--- src/rtl/cmd_sequencer_pkg.sv ---
// Shared protocol constants, state encoding and dimension type for the
// UART command sequencer.
package cmd_sequencer_pkg;

  localparam logic [7:0] MATRIX_MULT = 8'h01;
  localparam logic [7:0] ACK         = 8'hA5;

  typedef logic [7:0] dim_t;

  typedef enum logic [3:0] {
    ST_IDLE,
    ST_HDR,
    ST_ACK,
    ST_LOAD_A,
    ST_LOAD_B,
    ST_START,
    ST_WAIT,
    ST_RD,
    ST_SEND
  } seq_state_t;

  function automatic logic [15:0] elem_count(input dim_t rows, input dim_t cols);
    return 16'(rows) * 16'(cols);
  endfunction

endpackage

--- src/rtl/cmd_sequencer_byte_packer.sv ---
// Assembles four received bytes, MSB first, into a 32-bit word; done pulses
// for one cycle once the fourth byte has been shifted in.
module byte_packer (
  input  logic        clk,
  input  logic        rst,
  input  logic        clr,
  input  logic        in_vld,
  input  logic [7:0]  in_byte,
  output logic [31:0] word,
  output logic        done
);

  logic [1:0] cnt;

  always_ff @(posedge clk or posedge rst) begin
    if (rst) begin
      cnt  <= 2'd0;
      word <= 32'd0;
      done <= 1'b0;
    end else begin
      done <= 1'b0;
      if (clr) begin
        cnt <= 2'd0;
      end else if (in_vld) begin
        word <= {word[23:0], in_byte};
        cnt  <= cnt + 2'd1;
        done <= (cnt == 2'd3);
      end
    end
  end

endmodule

--- src/rtl/cmd_sequencer.sv ---
// Host command sequencer: parses header/operands from the UART, loads the A/B
// buffers, runs the multiply and streams results back. Optional header
// acknowledge byte is enabled with FUMPY_CMD_ACK_EN.
module cmd_sequencer
  import cmd_sequencer_pkg::*;
#(
  parameter int MAX_DIM = 4,
  parameter int ADDR_W  = $clog2(MAX_DIM*MAX_DIM)
) (
  input  logic              clk,
  input  logic              rst,
  input  logic              rx_valid,
  input  logic [7:0]        rx_data,
  output logic              tx_send,
  output logic [7:0]        tx_data,
  input  logic              tx_done,
  output logic              buf_we,
  output logic              buf_sel,
  output logic [ADDR_W-1:0] buf_addr,
  output logic [31:0]       buf_wdata,
  output logic              mm_start,
  output dim_t              mm_a_h,
  output dim_t              mm_a_w,
  output dim_t              mm_b_w,
  input  logic              mm_done,
  output logic              res_rd_en,
  output logic [ADDR_W-1:0] res_addr,
  input  logic [31:0]       res_rdata,
  output logic              busy,
  output logic              err
);

  seq_state_t        state, state_nxt;
  logic [1:0]        hdr_cnt;
  dim_t              b_h;
  logic [ADDR_W-1:0] word_idx;
  logic [ADDR_W-1:0] res_idx;
  logic [31:0]       res_word;
  logic [1:0]        byte_cnt;
  logic              snd_load;
  logic              tx_wait;
  logic              pk_done;
  logic [31:0]       pk_word;
  logic              loading, hdr_last, hdr_ok;
  logic              last_a, last_b, last_r, snd_ack, overrun;

  function automatic logic dim_ok(input dim_t d);
    return (d != 8'd0) && (d <= 8'(MAX_DIM));
  endfunction

  assign loading  = (state == ST_LOAD_A) || (state == ST_LOAD_B);
  assign hdr_last = (state == ST_HDR) && rx_valid && (hdr_cnt == 2'd3);
  // rx_data is the b_w byte on the cycle the header is validated
  assign hdr_ok   = dim_ok(mm_a_h) && dim_ok(mm_a_w) && dim_ok(b_h) &&
                    dim_ok(rx_data) && (mm_a_w == b_h);
  assign last_a   = (16'(word_idx) == elem_count(mm_a_h, mm_a_w) - 16'd1);
  assign last_b   = (16'(word_idx) == elem_count(b_h, mm_b_w) - 16'd1);
  assign last_r   = (16'(res_idx) == elem_count(mm_a_h, mm_b_w) - 16'd1);
  assign snd_ack  = tx_wait && tx_done;
  assign overrun  = rx_valid && ((state == ST_START) || (state == ST_WAIT) ||
                                 (state == ST_RD) || (state == ST_SEND) ||
                                 (state == ST_ACK));

  byte_packer u_packer (
    .clk     (clk),
    .rst     (rst),
    .clr     (!loading),
    .in_vld  (rx_valid),
    .in_byte (rx_data),
    .word    (pk_word),
    .done    (pk_done)
  );

  assign buf_we    = pk_done && loading;
  assign buf_sel   = (state == ST_LOAD_B);
  assign buf_addr  = word_idx;
  assign buf_wdata = pk_word;
  assign mm_start  = (state == ST_START);
  assign res_rd_en = (state == ST_RD);
  assign res_addr  = res_idx;
  assign busy      = (state != ST_IDLE);

  always_ff @(posedge clk or posedge rst) begin
    if (rst) state <= ST_IDLE;
    else     state <= state_nxt;
  end

  always_comb begin
    state_nxt = state;
    case (state)
      ST_IDLE:   if (rx_valid && (rx_data == MATRIX_MULT)) state_nxt = ST_HDR;
      ST_HDR: begin
        if (hdr_last) begin
`ifdef FUMPY_CMD_ACK_EN
          state_nxt = hdr_ok ? ST_ACK : ST_IDLE;
`else
          state_nxt = hdr_ok ? ST_LOAD_A : ST_IDLE;
`endif
        end
      end
`ifdef FUMPY_CMD_ACK_EN
      ST_ACK:    if (snd_ack) state_nxt = ST_LOAD_A;
`endif
      ST_LOAD_A: if (pk_done && last_a) state_nxt = ST_LOAD_B;
      ST_LOAD_B: if (pk_done && last_b) state_nxt = ST_START;
      ST_START:  state_nxt = ST_WAIT;
      ST_WAIT:   if (mm_done) state_nxt = ST_RD;
      ST_RD:     state_nxt = ST_SEND;
      ST_SEND:   if (snd_ack && (byte_cnt == 2'd3)) state_nxt = last_r ? ST_IDLE : ST_RD;
      default:   state_nxt = ST_IDLE;
    endcase
  end

  always_ff @(posedge clk or posedge rst) begin
    if (rst) begin
      hdr_cnt  <= 2'd0;
      mm_a_h   <= 8'd0;
      mm_a_w   <= 8'd0;
      b_h      <= 8'd0;
      mm_b_w   <= 8'd0;
      word_idx <= '0;
      res_idx  <= '0;
      res_word <= 32'd0;
      byte_cnt <= 2'd0;
      snd_load <= 1'b0;
      tx_wait  <= 1'b0;
      tx_send  <= 1'b0;
      tx_data  <= 8'd0;
      err      <= 1'b0;
    end else begin
      tx_send <= 1'b0;
      if (overrun) err <= 1'b1;
      case (state)
        ST_IDLE: begin
          if (rx_valid && (rx_data == MATRIX_MULT)) begin
            err     <= 1'b0;
            hdr_cnt <= 2'd0;
          end
        end
        ST_HDR: begin
          if (rx_valid) begin
            hdr_cnt <= hdr_cnt + 2'd1;
            case (hdr_cnt)
              2'd0:    mm_a_h <= rx_data;
              2'd1:    mm_a_w <= rx_data;
              2'd2:    b_h    <= rx_data;
              default: mm_b_w <= rx_data;
            endcase
          end
          if (hdr_last) begin
            word_idx <= '0;
            if (!hdr_ok) begin
              err <= 1'b1;
            end else begin
`ifdef FUMPY_CMD_ACK_EN
              tx_send <= 1'b1;
              tx_data <= ACK;
              tx_wait <= 1'b1;
`endif
            end
          end
        end
        ST_ACK: begin
          if (snd_ack) tx_wait <= 1'b0;
        end
        ST_LOAD_A: begin
          if (pk_done) word_idx <= last_a ? '0 : word_idx + ADDR_W'(1);
        end
        ST_LOAD_B: begin
          if (pk_done) word_idx <= last_b ? '0 : word_idx + ADDR_W'(1);
          res_idx <= '0;
        end
        ST_RD: begin
          snd_load <= 1'b1;
          byte_cnt <= 2'd0;
        end
        ST_SEND: begin
          // res_rdata is valid on the first SEND cycle, one after the read strobe
          if (snd_load) begin
            snd_load <= 1'b0;
            res_word <= {res_rdata[23:0], 8'd0};
            tx_data  <= res_rdata[31:24];
            tx_send  <= 1'b1;
            tx_wait  <= 1'b1;
          end else if (snd_ack) begin
            tx_wait <= 1'b0;
            if (byte_cnt != 2'd3) begin
              byte_cnt <= byte_cnt + 2'd1;
              res_word <= {res_word[23:0], 8'd0};
              tx_data  <= res_word[31:24];
              tx_send  <= 1'b1;
              tx_wait  <= 1'b1;
            end else if (!last_r) begin
              res_idx <= res_idx + ADDR_W'(1);
            end
          end
        end
        default: ;
      endcase
    end
  end

endmodule

--- config.mk ---
export PLATFORM = ihp-sg13g2
export DESIGN_NAME = cmd_sequencer
export DESIGN_NICKNAME = d
export VERILOG_FILES = /design/src/rtl/cmd_sequencer_pkg.sv /design/src/rtl/cmd_sequencer_byte_packer.sv /design/src/rtl/cmd_sequencer.sv
export SDC_FILE = /design/constraint.sdc
export NUM_CORES = 1
export LEC_CHECK = 0
export BUFFER_PORTS_ARGS = -buffer_cell sg13g2_buf_2
export CORE_MARGIN = 22
export CORE_UTILIZATION = 42
export DETAILED_ROUTE_END_ITERATION = 7
export GPL_TIMING_DRIVEN = 0
export PLACE_DENSITY_LB_ADDON = 0.12
export SLEW_MARGIN = 10
export SYNTH_ARGS = -nofsm -noshare
export SYNTH_HDL_FRONTEND = slang
export SYNTH_SLANG_ARGS = --single-unit
--- constraint.sdc ---
create_clock -name clk -period 5.2 [get_ports clk]
set_input_delay 0.52 -clock clk [delete_from_list [all_inputs] [get_ports clk]]
set_output_delay 0.52 -clock clk [all_outputs]
set_load 0.005 [all_outputs]
--- ihp-sg13g2_excerpts/config.mk ---
# From ihp-sg13g2/config.mk (excerpt)
# A value set with ?= is a default, which the design's own settings replace.
export DONT_USE_CELLS += \
sg13g2_lgcp_1 \
sg13g2_sighold \
sg13g2_slgcp_1 \
sg13g2_dfrbp_2
export CORE_MARGIN ?= 17.5
export PLACE_DENSITY ?= 0.65
export MIN_ROUTING_LAYER    ?= Metal2
export MAX_ROUTING_LAYER    ?= Metal5
--- ihp-sg13g2_excerpts/tech.lef ---
# From ihp-sg13g2/lef/sg13g2_tech.lef (excerpt)
LAYER Metal2
  TYPE ROUTING ;
  DIRECTION VERTICAL ;
  PITCH 0.48 ;
  WIDTH 0.20 ;
END Metal2
LAYER Metal3
  TYPE ROUTING ;
  DIRECTION HORIZONTAL ;
  PITCH 0.42 ;
  WIDTH 0.20 ;
END Metal3
LAYER Metal4
  TYPE ROUTING ;
  DIRECTION VERTICAL ;
  PITCH 0.48 ;
  WIDTH 0.20 ;
END Metal4
LAYER Metal5
  TYPE ROUTING ;
  DIRECTION HORIZONTAL ;
  PITCH 0.42 ;
  WIDTH 0.20 ;
END Metal5
# From ihp-sg13g2/lef/sg13g2_stdcell.lef (excerpt)
SITE CoreSite
  CLASS CORE ;
  SIZE 0.48 BY 3.78 ;
END CoreSite
--- ihp-sg13g2_excerpts/setRC.tcl ---
# From ihp-sg13g2/setRC.tcl (excerpt)
# Resistance in kohm and capacitance in pF, per um of wire. Final timing uses extracted values instead.
set_layer_rc -layer Metal2 -resistance 2.53519E-03 -capacitance 1.69121E-04
set_layer_rc -layer Metal3 -resistance 1.54329E-03 -capacitance 1.82832E-04
set_layer_rc -layer Metal4 -resistance 6.31424E-04 -capacitance 1.66454E-04
set_layer_rc -layer Metal5 -resistance 6.84051E-04 -capacitance 8.57431E-05
set_wire_rc -signal -resistance 2.07259E-03 -capacitance 1.73072E-04
set_wire_rc -clock -resistance 2.48603E-03 -capacitance 1.44812E-04
--- ihp-sg13g2_excerpts/cells.lib ---
/* An excerpt, not the whole library; the values are those that the flow read. It holds, for a
   selection of cell families, the type with the most total area after synthesis. It also covers
   part of the worst setup path after synthesis. Some of that path's arcs have their delay table,
   with only the index points near the path's slews and loads. Where several tables fit an arc's
   edges, the slowest sets its delay; tables that set no delay on this path are left out. Everything
   else is left out. */
/* ihp-sg13g2/lib/sg13g2_stdcell_typ_1p20V_25C.lib */
library (sg13g2_stdcell_typ_1p20V_25C) {
  delay_model : table_lookup;
  capacitive_load_unit (1,pf);
  leakage_power_unit : "1pW";
  time_unit : "1ns";
  voltage_unit : "1V";
  nom_temperature : 25;
  nom_voltage : 1.2;
  operating_conditions (sg13g2_stdcell_typ_1p20V_25C) {
    process : 1;
    temperature : 25;
    voltage : 1.2;
  }
  lu_table_template (TIMING_DELAY_7x7ds1) {
    variable_1 : input_net_transition;
    variable_2 : total_output_net_capacitance;
  }
  cell (sg13g2_a221oi_1) {
    area : 14.5152;
    pin (Y) {
      direction : "output";
      function : "!((A1*A2)+(B1*B2)+C1)";
      timing () {
        related_pin : "A1";
        timing_sense : negative_unate;
        timing_type : combinational;
        when : "(A2 * !B1 * !B2 * !C1)";
        cell_fall (TIMING_DELAY_7x7ds1) {
          index_1 ("0.0186, 0.0966");
          index_2 ("0.001, 0.0234, 0.039");
          values ( \
            "0.0513112, 0.151401, 0.216943", \
            "0.0874307, 0.193523, 0.25923" \
          );
        }
      }
    }
    pin (A1) {
      direction : "input";
      capacitance : 0.00296655;
    }
    pin (A2) {
      direction : "input";
      capacitance : 0.00300247;
    }
    pin (B1) {
      direction : "input";
      capacitance : 0.00292453;
    }
    pin (B2) {
      direction : "input";
      capacitance : 0.00302059;
    }
    pin (C1) {
      direction : "input";
      capacitance : 0.0028559;
    }
  }
  cell (sg13g2_buf_8) {
    area : 23.5872;
    pin (X) {
      direction : "output";
      function : "A";
      timing () {
        related_pin : "A";
        timing_sense : positive_unate;
        timing_type : combinational;
        cell_fall (TIMING_DELAY_7x7ds1) {
          index_1 ("0.0186, 0.0966, 0.174");
          index_2 ("0.001, 0.1872");
          values ( \
            "0.0630408, 0.128584", \
            "0.100198, 0.166951", \
            "0.124937, 0.193854" \
          );
        }
      }
    }
    pin (A) {
      direction : "input";
      capacitance : 0.00856578;
    }
  }
  cell (sg13g2_dfrbpq_1) {
    area : 48.9888;
    cell_leakage_power : 510.516;
    pin (Q) {
      direction : "output";
      function : "IQ";
    }
    pin (CLK) {
      direction : "input";
      capacitance : 0.00276968;
    }
    pin (D) {
      direction : "input";
      capacitance : 0.00141962;
    }
    pin (RESET_B) {
      direction : "input";
      capacitance : 0.00508666;
    }
    ff (IQ,IQN) {
      clear : "RESET_B'";
      clocked_on : "CLK";
      next_state : "D";
    }
  }
  cell (sg13g2_nand2_1) {
    area : 7.2576;
    cell_leakage_power : 81.2456;
    pin (Y) {
      direction : "output";
      function : "!(A*B)";
    }
    pin (A) {
      direction : "input";
      capacitance : 0.00288593;
    }
    pin (B) {
      direction : "input";
      capacitance : 0.00297812;
    }
  }
  cell (sg13g2_nand3_1) {
    area : 9.072;
    pin (Y) {
      direction : "output";
      function : "!(A*B*C)";
      timing () {
        related_pin : "B";
        timing_sense : negative_unate;
        timing_type : combinational;
        cell_fall (TIMING_DELAY_7x7ds1) {
          index_1 ("0.0186, 0.0966");
          index_2 ("0.001, 0.0234");
          values ( \
            "0.0533148, 0.188643", \
            "0.0793009, 0.223065" \
          );
        }
      }
    }
    pin (A) {
      direction : "input";
      capacitance : 0.00287977;
    }
    pin (B) {
      direction : "input";
      capacitance : 0.00300949;
    }
    pin (C) {
      direction : "input";
      capacitance : 0.00297917;
    }
  }
  cell (sg13g2_nor2b_1) {
    area : 9.072;
    pin (Y) {
      direction : "output";
      function : "!(A+!B_N)";
      timing () {
        related_pin : "B_N";
        timing_sense : positive_unate;
        timing_type : combinational;
        cell_rise (TIMING_DELAY_7x7ds1) {
          index_1 ("0.0966, 0.174, 0.3294, 0.6408");
          index_2 ("0.001, 0.0234");
          values ( \
            "0.105429, 0.236985", \
            "0.126989, 0.258726", \
            "0.15766, 0.290193", \
            "0.199678, 0.335331" \
          );
        }
      }
    }
    pin (A) {
      direction : "input";
      capacitance : 0.00292348;
    }
    pin (B_N) {
      direction : "input";
      capacitance : 0.00226593;
    }
  }
  cell (sg13g2_o21ai_1) {
    area : 9.072;
    cell_leakage_power : 126.64;
    pin (Y) {
      direction : "output";
      function : "!((A1+A2)*B1)";
    }
    pin (A1) {
      direction : "input";
      capacitance : 0.00337155;
    }
    pin (A2) {
      direction : "input";
      capacitance : 0.0033406;
    }
    pin (B1) {
      direction : "input";
      capacitance : 0.00320963;
    }
  }
  cell (sg13g2_or2_1) {
    area : 9.072;
    pin (X) {
      direction : "output";
      function : "(A+B)";
      timing () {
        related_pin : "A";
        timing_sense : positive_unate;
        timing_type : combinational;
        cell_fall (TIMING_DELAY_7x7ds1) {
          index_1 ("0.0186, 0.0966");
          index_2 ("0.001, 0.0234");
          values ( \
            "0.0927283, 0.157376", \
            "0.122088, 0.187558" \
          );
        }
      }
    }
    pin (A) {
      direction : "input";
      capacitance : 0.00246875;
    }
    pin (B) {
      direction : "input";
      capacitance : 0.00229712;
    }
  }
  cell (sg13g2_xnor2_1) {
    area : 14.5152;
    cell_leakage_power : 194.767;
    pin (Y) {
      direction : "output";
      function : "!(A^B)";
    }
    pin (A) {
      direction : "input";
      capacitance : 0.00562179;
    }
    pin (B) {
      direction : "input";
      capacitance : 0.00508831;
    }
  }
}
The excerpt's cells in the synthesized netlist
cells by type
  cell type         number  total area (µm²)
  dfrbpq_1          119     5829.7
  xnor2_1           206     2990.1
  nand2_1           341     2474.8
  o21ai_1           253     2295.2
  buf_8             33      778.4
  nand3_1           77      698.5
  nor2b_1           69      626.0
  a221oi_1          41      595.1
  or2_1             38      344.7
  other types (33)  1409    15306.2
  all cells         2586    31938.8

Slew, load and delay along the worst setup path after synthesis
OpenSTA, ideal clock, no wires.

launch
  path type = register to register
  clock arrival at the launching flip-flop = 0.0000 ns

arc by arc
  cell type  timing arc  edges         input transition (ns)  output load (pF)  arc delay (ns)
  dfrbpq_1   CLK -> Q    rise -> fall  0.0000                 0.0134            0.1757
  buf_8      A -> X      fall -> fall  0.0501                 0.0214            0.0853
  buf_8      A -> X      fall -> fall  0.0247                 0.0360            0.0783
  buf_8      A -> X      fall -> fall  0.0292                 0.0346            0.0799
  buf_8      A -> X      fall -> fall  0.0288                 0.0297            0.0780
  buf_2      A -> X      fall -> fall  0.0270                 0.0308            0.1050
  nand2_1    B -> Y      fall -> rise  0.0589                 0.0084            0.0637
  a21o_1     A1 -> X     rise -> rise  0.0542                 0.0031            0.1038
  nand3_1    B -> Y      rise -> fall  0.0305                 0.0030            0.0692
  a221oi_1   A2 -> Y     fall -> rise  0.0534                 0.0114            0.2252
  nor2b_1    B_N -> Y    rise -> rise  0.2109                 0.0086            0.1788
  mux2_1     S -> X      rise -> fall  0.0969                 0.0056            0.1856
  xnor2_1    A -> Y      fall -> fall  0.0441                 0.0117            0.1291
  o21ai_1    A1 -> Y     fall -> rise  0.0888                 0.0060            0.1283
  a22oi_1    A1 -> Y     rise -> fall  0.0998                 0.0051            0.0962
  or2_1      A -> X      fall -> fall  0.0851                 0.0036            0.1252
  buf_4      A -> X      fall -> fall  0.0302                 0.0094            0.0739
  o21ai_1    A1 -> Y     fall -> rise  0.0229                 0.0029            0.0820
  a221oi_1   A1 -> Y     rise -> fall  0.0685                 0.0025            0.0812
  or4_2      B -> X      fall -> fall  0.0699                 0.0032            0.2491
  o21ai_1    A2 -> Y     fall -> rise  0.0522                 0.0094            0.1310
  nand3_1    C -> Y      rise -> fall  0.1306                 0.0036            0.1068
  buf_4      A -> X      fall -> fall  0.0699                 0.0230            0.1025
  nor2b_2    A -> Y      fall -> rise  0.0340                 0.0058            0.0493
  a21o_1     A1 -> X     rise -> rise  0.0446                 0.0014            0.0940

at the end point
  data arrival time = 2.8775 ns
  required time = 5.0834 ns
  slack = 2.2059 ns

==> results.json <==
{
  "required_ps": 5460,
  "coreArea_sq_um": 75000,
  "gp_congestion": 0.557,
  "drv_fanout": 1,
  "r2r-start": "mm_b_w[6]",
  "tightest_slew_ps": 424,
  "cts_root_buf": "buf_8",
  "grt.total_usage_pct": 12.1,
  "num_rows": 72,
  "die_area_sq_um": 102000,
  "crit_path_start": "mm_b_w[6]",
  "cts_made_buffers": 49,
  "wl_per_cell_microns": 32.9,
  "slew_viol_final": 0,
  "overflow": 0,
  "taps": 0,
  "wl_mm": 96.7,
  "antenna_found_initial": 0,
  "hold_start": "res_word[19]",
  "rsz0062_at_grt": "false",
  "drc": 0,
  "ff2ff_setup_slack_ps": 320,
  "route.metal3.wl_mm": 44.5,
  "crit_path_start_kind": "register",
  "drive_above_1_share_pct": 12.5,
  "die_w_microns": 320,
  "layout_common_cells": "nand2_1 (341), buf_1 (318), o21ai_1 (253)",
  "hold_buffers": 0,
  "ctsLongestPathBuffers": 3,
  "path_max_fanout": 8,
  "port_buffers": 114,
  "syn_inst": 2586,
  "end_kind": "register",
  "avgSynthCellArea_sq_um": 12.4,
  "cts_tree": "done",
  "avgViaCountPerCell": 6.85,
  "ys_seq_area_share_pct": 18.3,
  "start_util_pct": 42.6,
  "grt_pass1_wl_mm": 143,
  "crit_type": "reg2reg",
  "slowest_delay_ps": 280,
  "synthToLayoutAreaGrowth_pct": 12.3,
  "arrival_ps": 5140,
  "synth_cell_type_count": 42,
  "violations": "max-fanout violations",
  "synth_fp_nets": 2631,
  "fin_nets": 2976,
  "layout_commonest_cell": "nand2_1",
  "metal2_length_mm": 44.3,
  "hold_violations": 0,
  "grt_max_degree": 17,
  "cp_slowest_cell": "nor4_2",
  "grt_pass1_vias": 19500,
  "slew_headroom_pct": 83.1,
  "hp-class": "reg2reg",
  "n_antenna_cell": 0,
  "clkSlewWorstSetupHoldPaths_ps": 30,
  "skew_ps": 9.91,
  "die-height_microns": 320,
  "final_area_sq_um": 35900,
  "hold_depth": 2,
  "metal4_length_mm": 7.49,
  "initialDrtViolationCount": 1674,
  "crit_top_cell": "buf_2",
  "outcome": "finished with violations",
  "final_antenna_net_count": 0,
  "setup_viol": 0,
  "clk-insertion-delay-late_ps": 370,
  "min_period_ps": 4880,
  "reg2reg_depth": 28,
  "clock.fmax_ghz": 0.205,
  "hpwlAfterDp_mm": 79.5,
  "drt_pass1_iterations": 5,
  "ys_ff_latch": 119,
  "fin_crit_sh_pct": 93.8,
  "syn_area_sq_um": 31900,
  "htreeDepth": 5,
  "synth_warnings": 1,
  "vias": 20100,
  "clkSinkCount": 119,
  "io_pins": 124,
  "drv_cap": 0,
  "ys.flop_type": "dfrbpq_1",
  "placed_cell_area_sq_um": 34300
}
worst max-delay path: cells and delay by family, from the launching register on:
| family | cells | cell delay (ps) |
|---|---|---|
| compound gates | 5 | 620 |
| xor+xnor | 1 | 210 |
| buf+inv | 13 | 2030 |
| flops | 1 | 270 |
| simple gates | 9 | 1600 |
layer usage:
metal | share of wire, % | vias up | global-route usage [%]
Metal1 | - | 9603 | -
Metal2 | 46 | 9458 | 28.4
Metal3 | 46 | 1002 | 20.2
Metal4 | 7.7 | 61 | 0.745
Metal5 | 0.46 | - | 0.0200
path summary, 6_finish.rpt:
| kind | endpoint |
|---|---|
| max in group asynchronous | u_packer.word[15] |
| max | state[1] |
| max reg2reg | state[1] |
| min in group asynchronous | mm_b_w[6] |
| min | res_word[19] |
| min reg2reg | res_word[19] |
Yosys cell counts (9+ instances only):
cell | n | area, sq um
nor3_1 | 60 | 544
nand2_2 | 9 | 98.0
a22oi_1 | 99 | 1070
buf_2 | 67 | 608
mux2_1 | 105 | 1910
dfrbpq_1 | 119 | 5830
xnor2_1 | 206 | 2990
buf_16 | 25 | 1130
inv_1 | 71 | 386
buf_1 | 147 | 1070
nand4_1 | 59 | 642
nand2b_1 | 58 | 526
nand3_1 | 77 | 699
a221oi_1 | 41 | 595
nor2b_1 | 69 | 626
nor4_1 | 23 | 250
buf_8 | 33 | 778
a21oi_1 | 182 | 1650
a21o_1 | 47 | 597
or3_1 | 10 | 127
nor2_1 | 187 | 1360
and2_1 | 68 | 617
and3_1 | 18 | 229
buf_4 | 30 | 435
nand2_1 | 341 | 2470
nand3b_1 | 13 | 165
o21ai_1 | 253 | 2300
or2_1 | 38 | 345
xor2_1 | 79 | 1150
and4_1 | 15 | 218
state kept, by name, indices dropped and copies added, names as in the netlist, 8 cells and up:
| signal | count |
|---|---|
| b_h | 8 |
| tx_data | 8 |
| mm_b_w | 8 |
| mm_a_h | 8 |
| mm_a_w | 8 |
| res_word | 24 |
| u_packer.word | 32 |
area by class of cell:
cell class / count / area, sq um
clock buffer: 49 / 1500
inverter: 77 / 430
clock inverter: 9 / 49.0
multi-input combinational: 2088 / 21700
fill: 4721 / 39100
buffer: 302 / 4020
sequential: 119 / 5830
timing repair buffer: 294 / 2370
timing repair:
action | in CTS | in global routing
endpoints found under the hold margin | 0 | 0
setup endpoints to repair | 7 | 11
pin swaps | 0 | 3
setup buffers | 0 | 1
gates resized for setup | 3 | 6
cell families after synthesis:
logic type,synth area share [%]
buf+inv,13.9
xor+xnor,13.0
flops,18.3
simple gates,28.9
compound gates,19.6
mux,6.33
stage by stage:
| stage | setup WS (ps) | setup TNS, ps | utilization (%) | hold WS (ps) | instances |
|---|---|---|---|---|---|
| after global placement | 861 | 0 | 44.0 | 271 | 2700 |
| after floorplan | 2210 | 0 | - | 260 | 2586 |
| after global routing | 2.05 | 0 | 47.8 | 288 | 2938 |
| after CTS | 78.7 | 0 | 47.8 | 281 | 2937 |
| after detailed placement | -369 | -2130 | 45.7 | 274 | 2879 |
| final | 321 | 0 | 47.8 | 279 | 2938 |
Power is left out: the tool's default activity adds up to more than one toggle a clock period on the data nets, which glitch-free logic cannot reach.
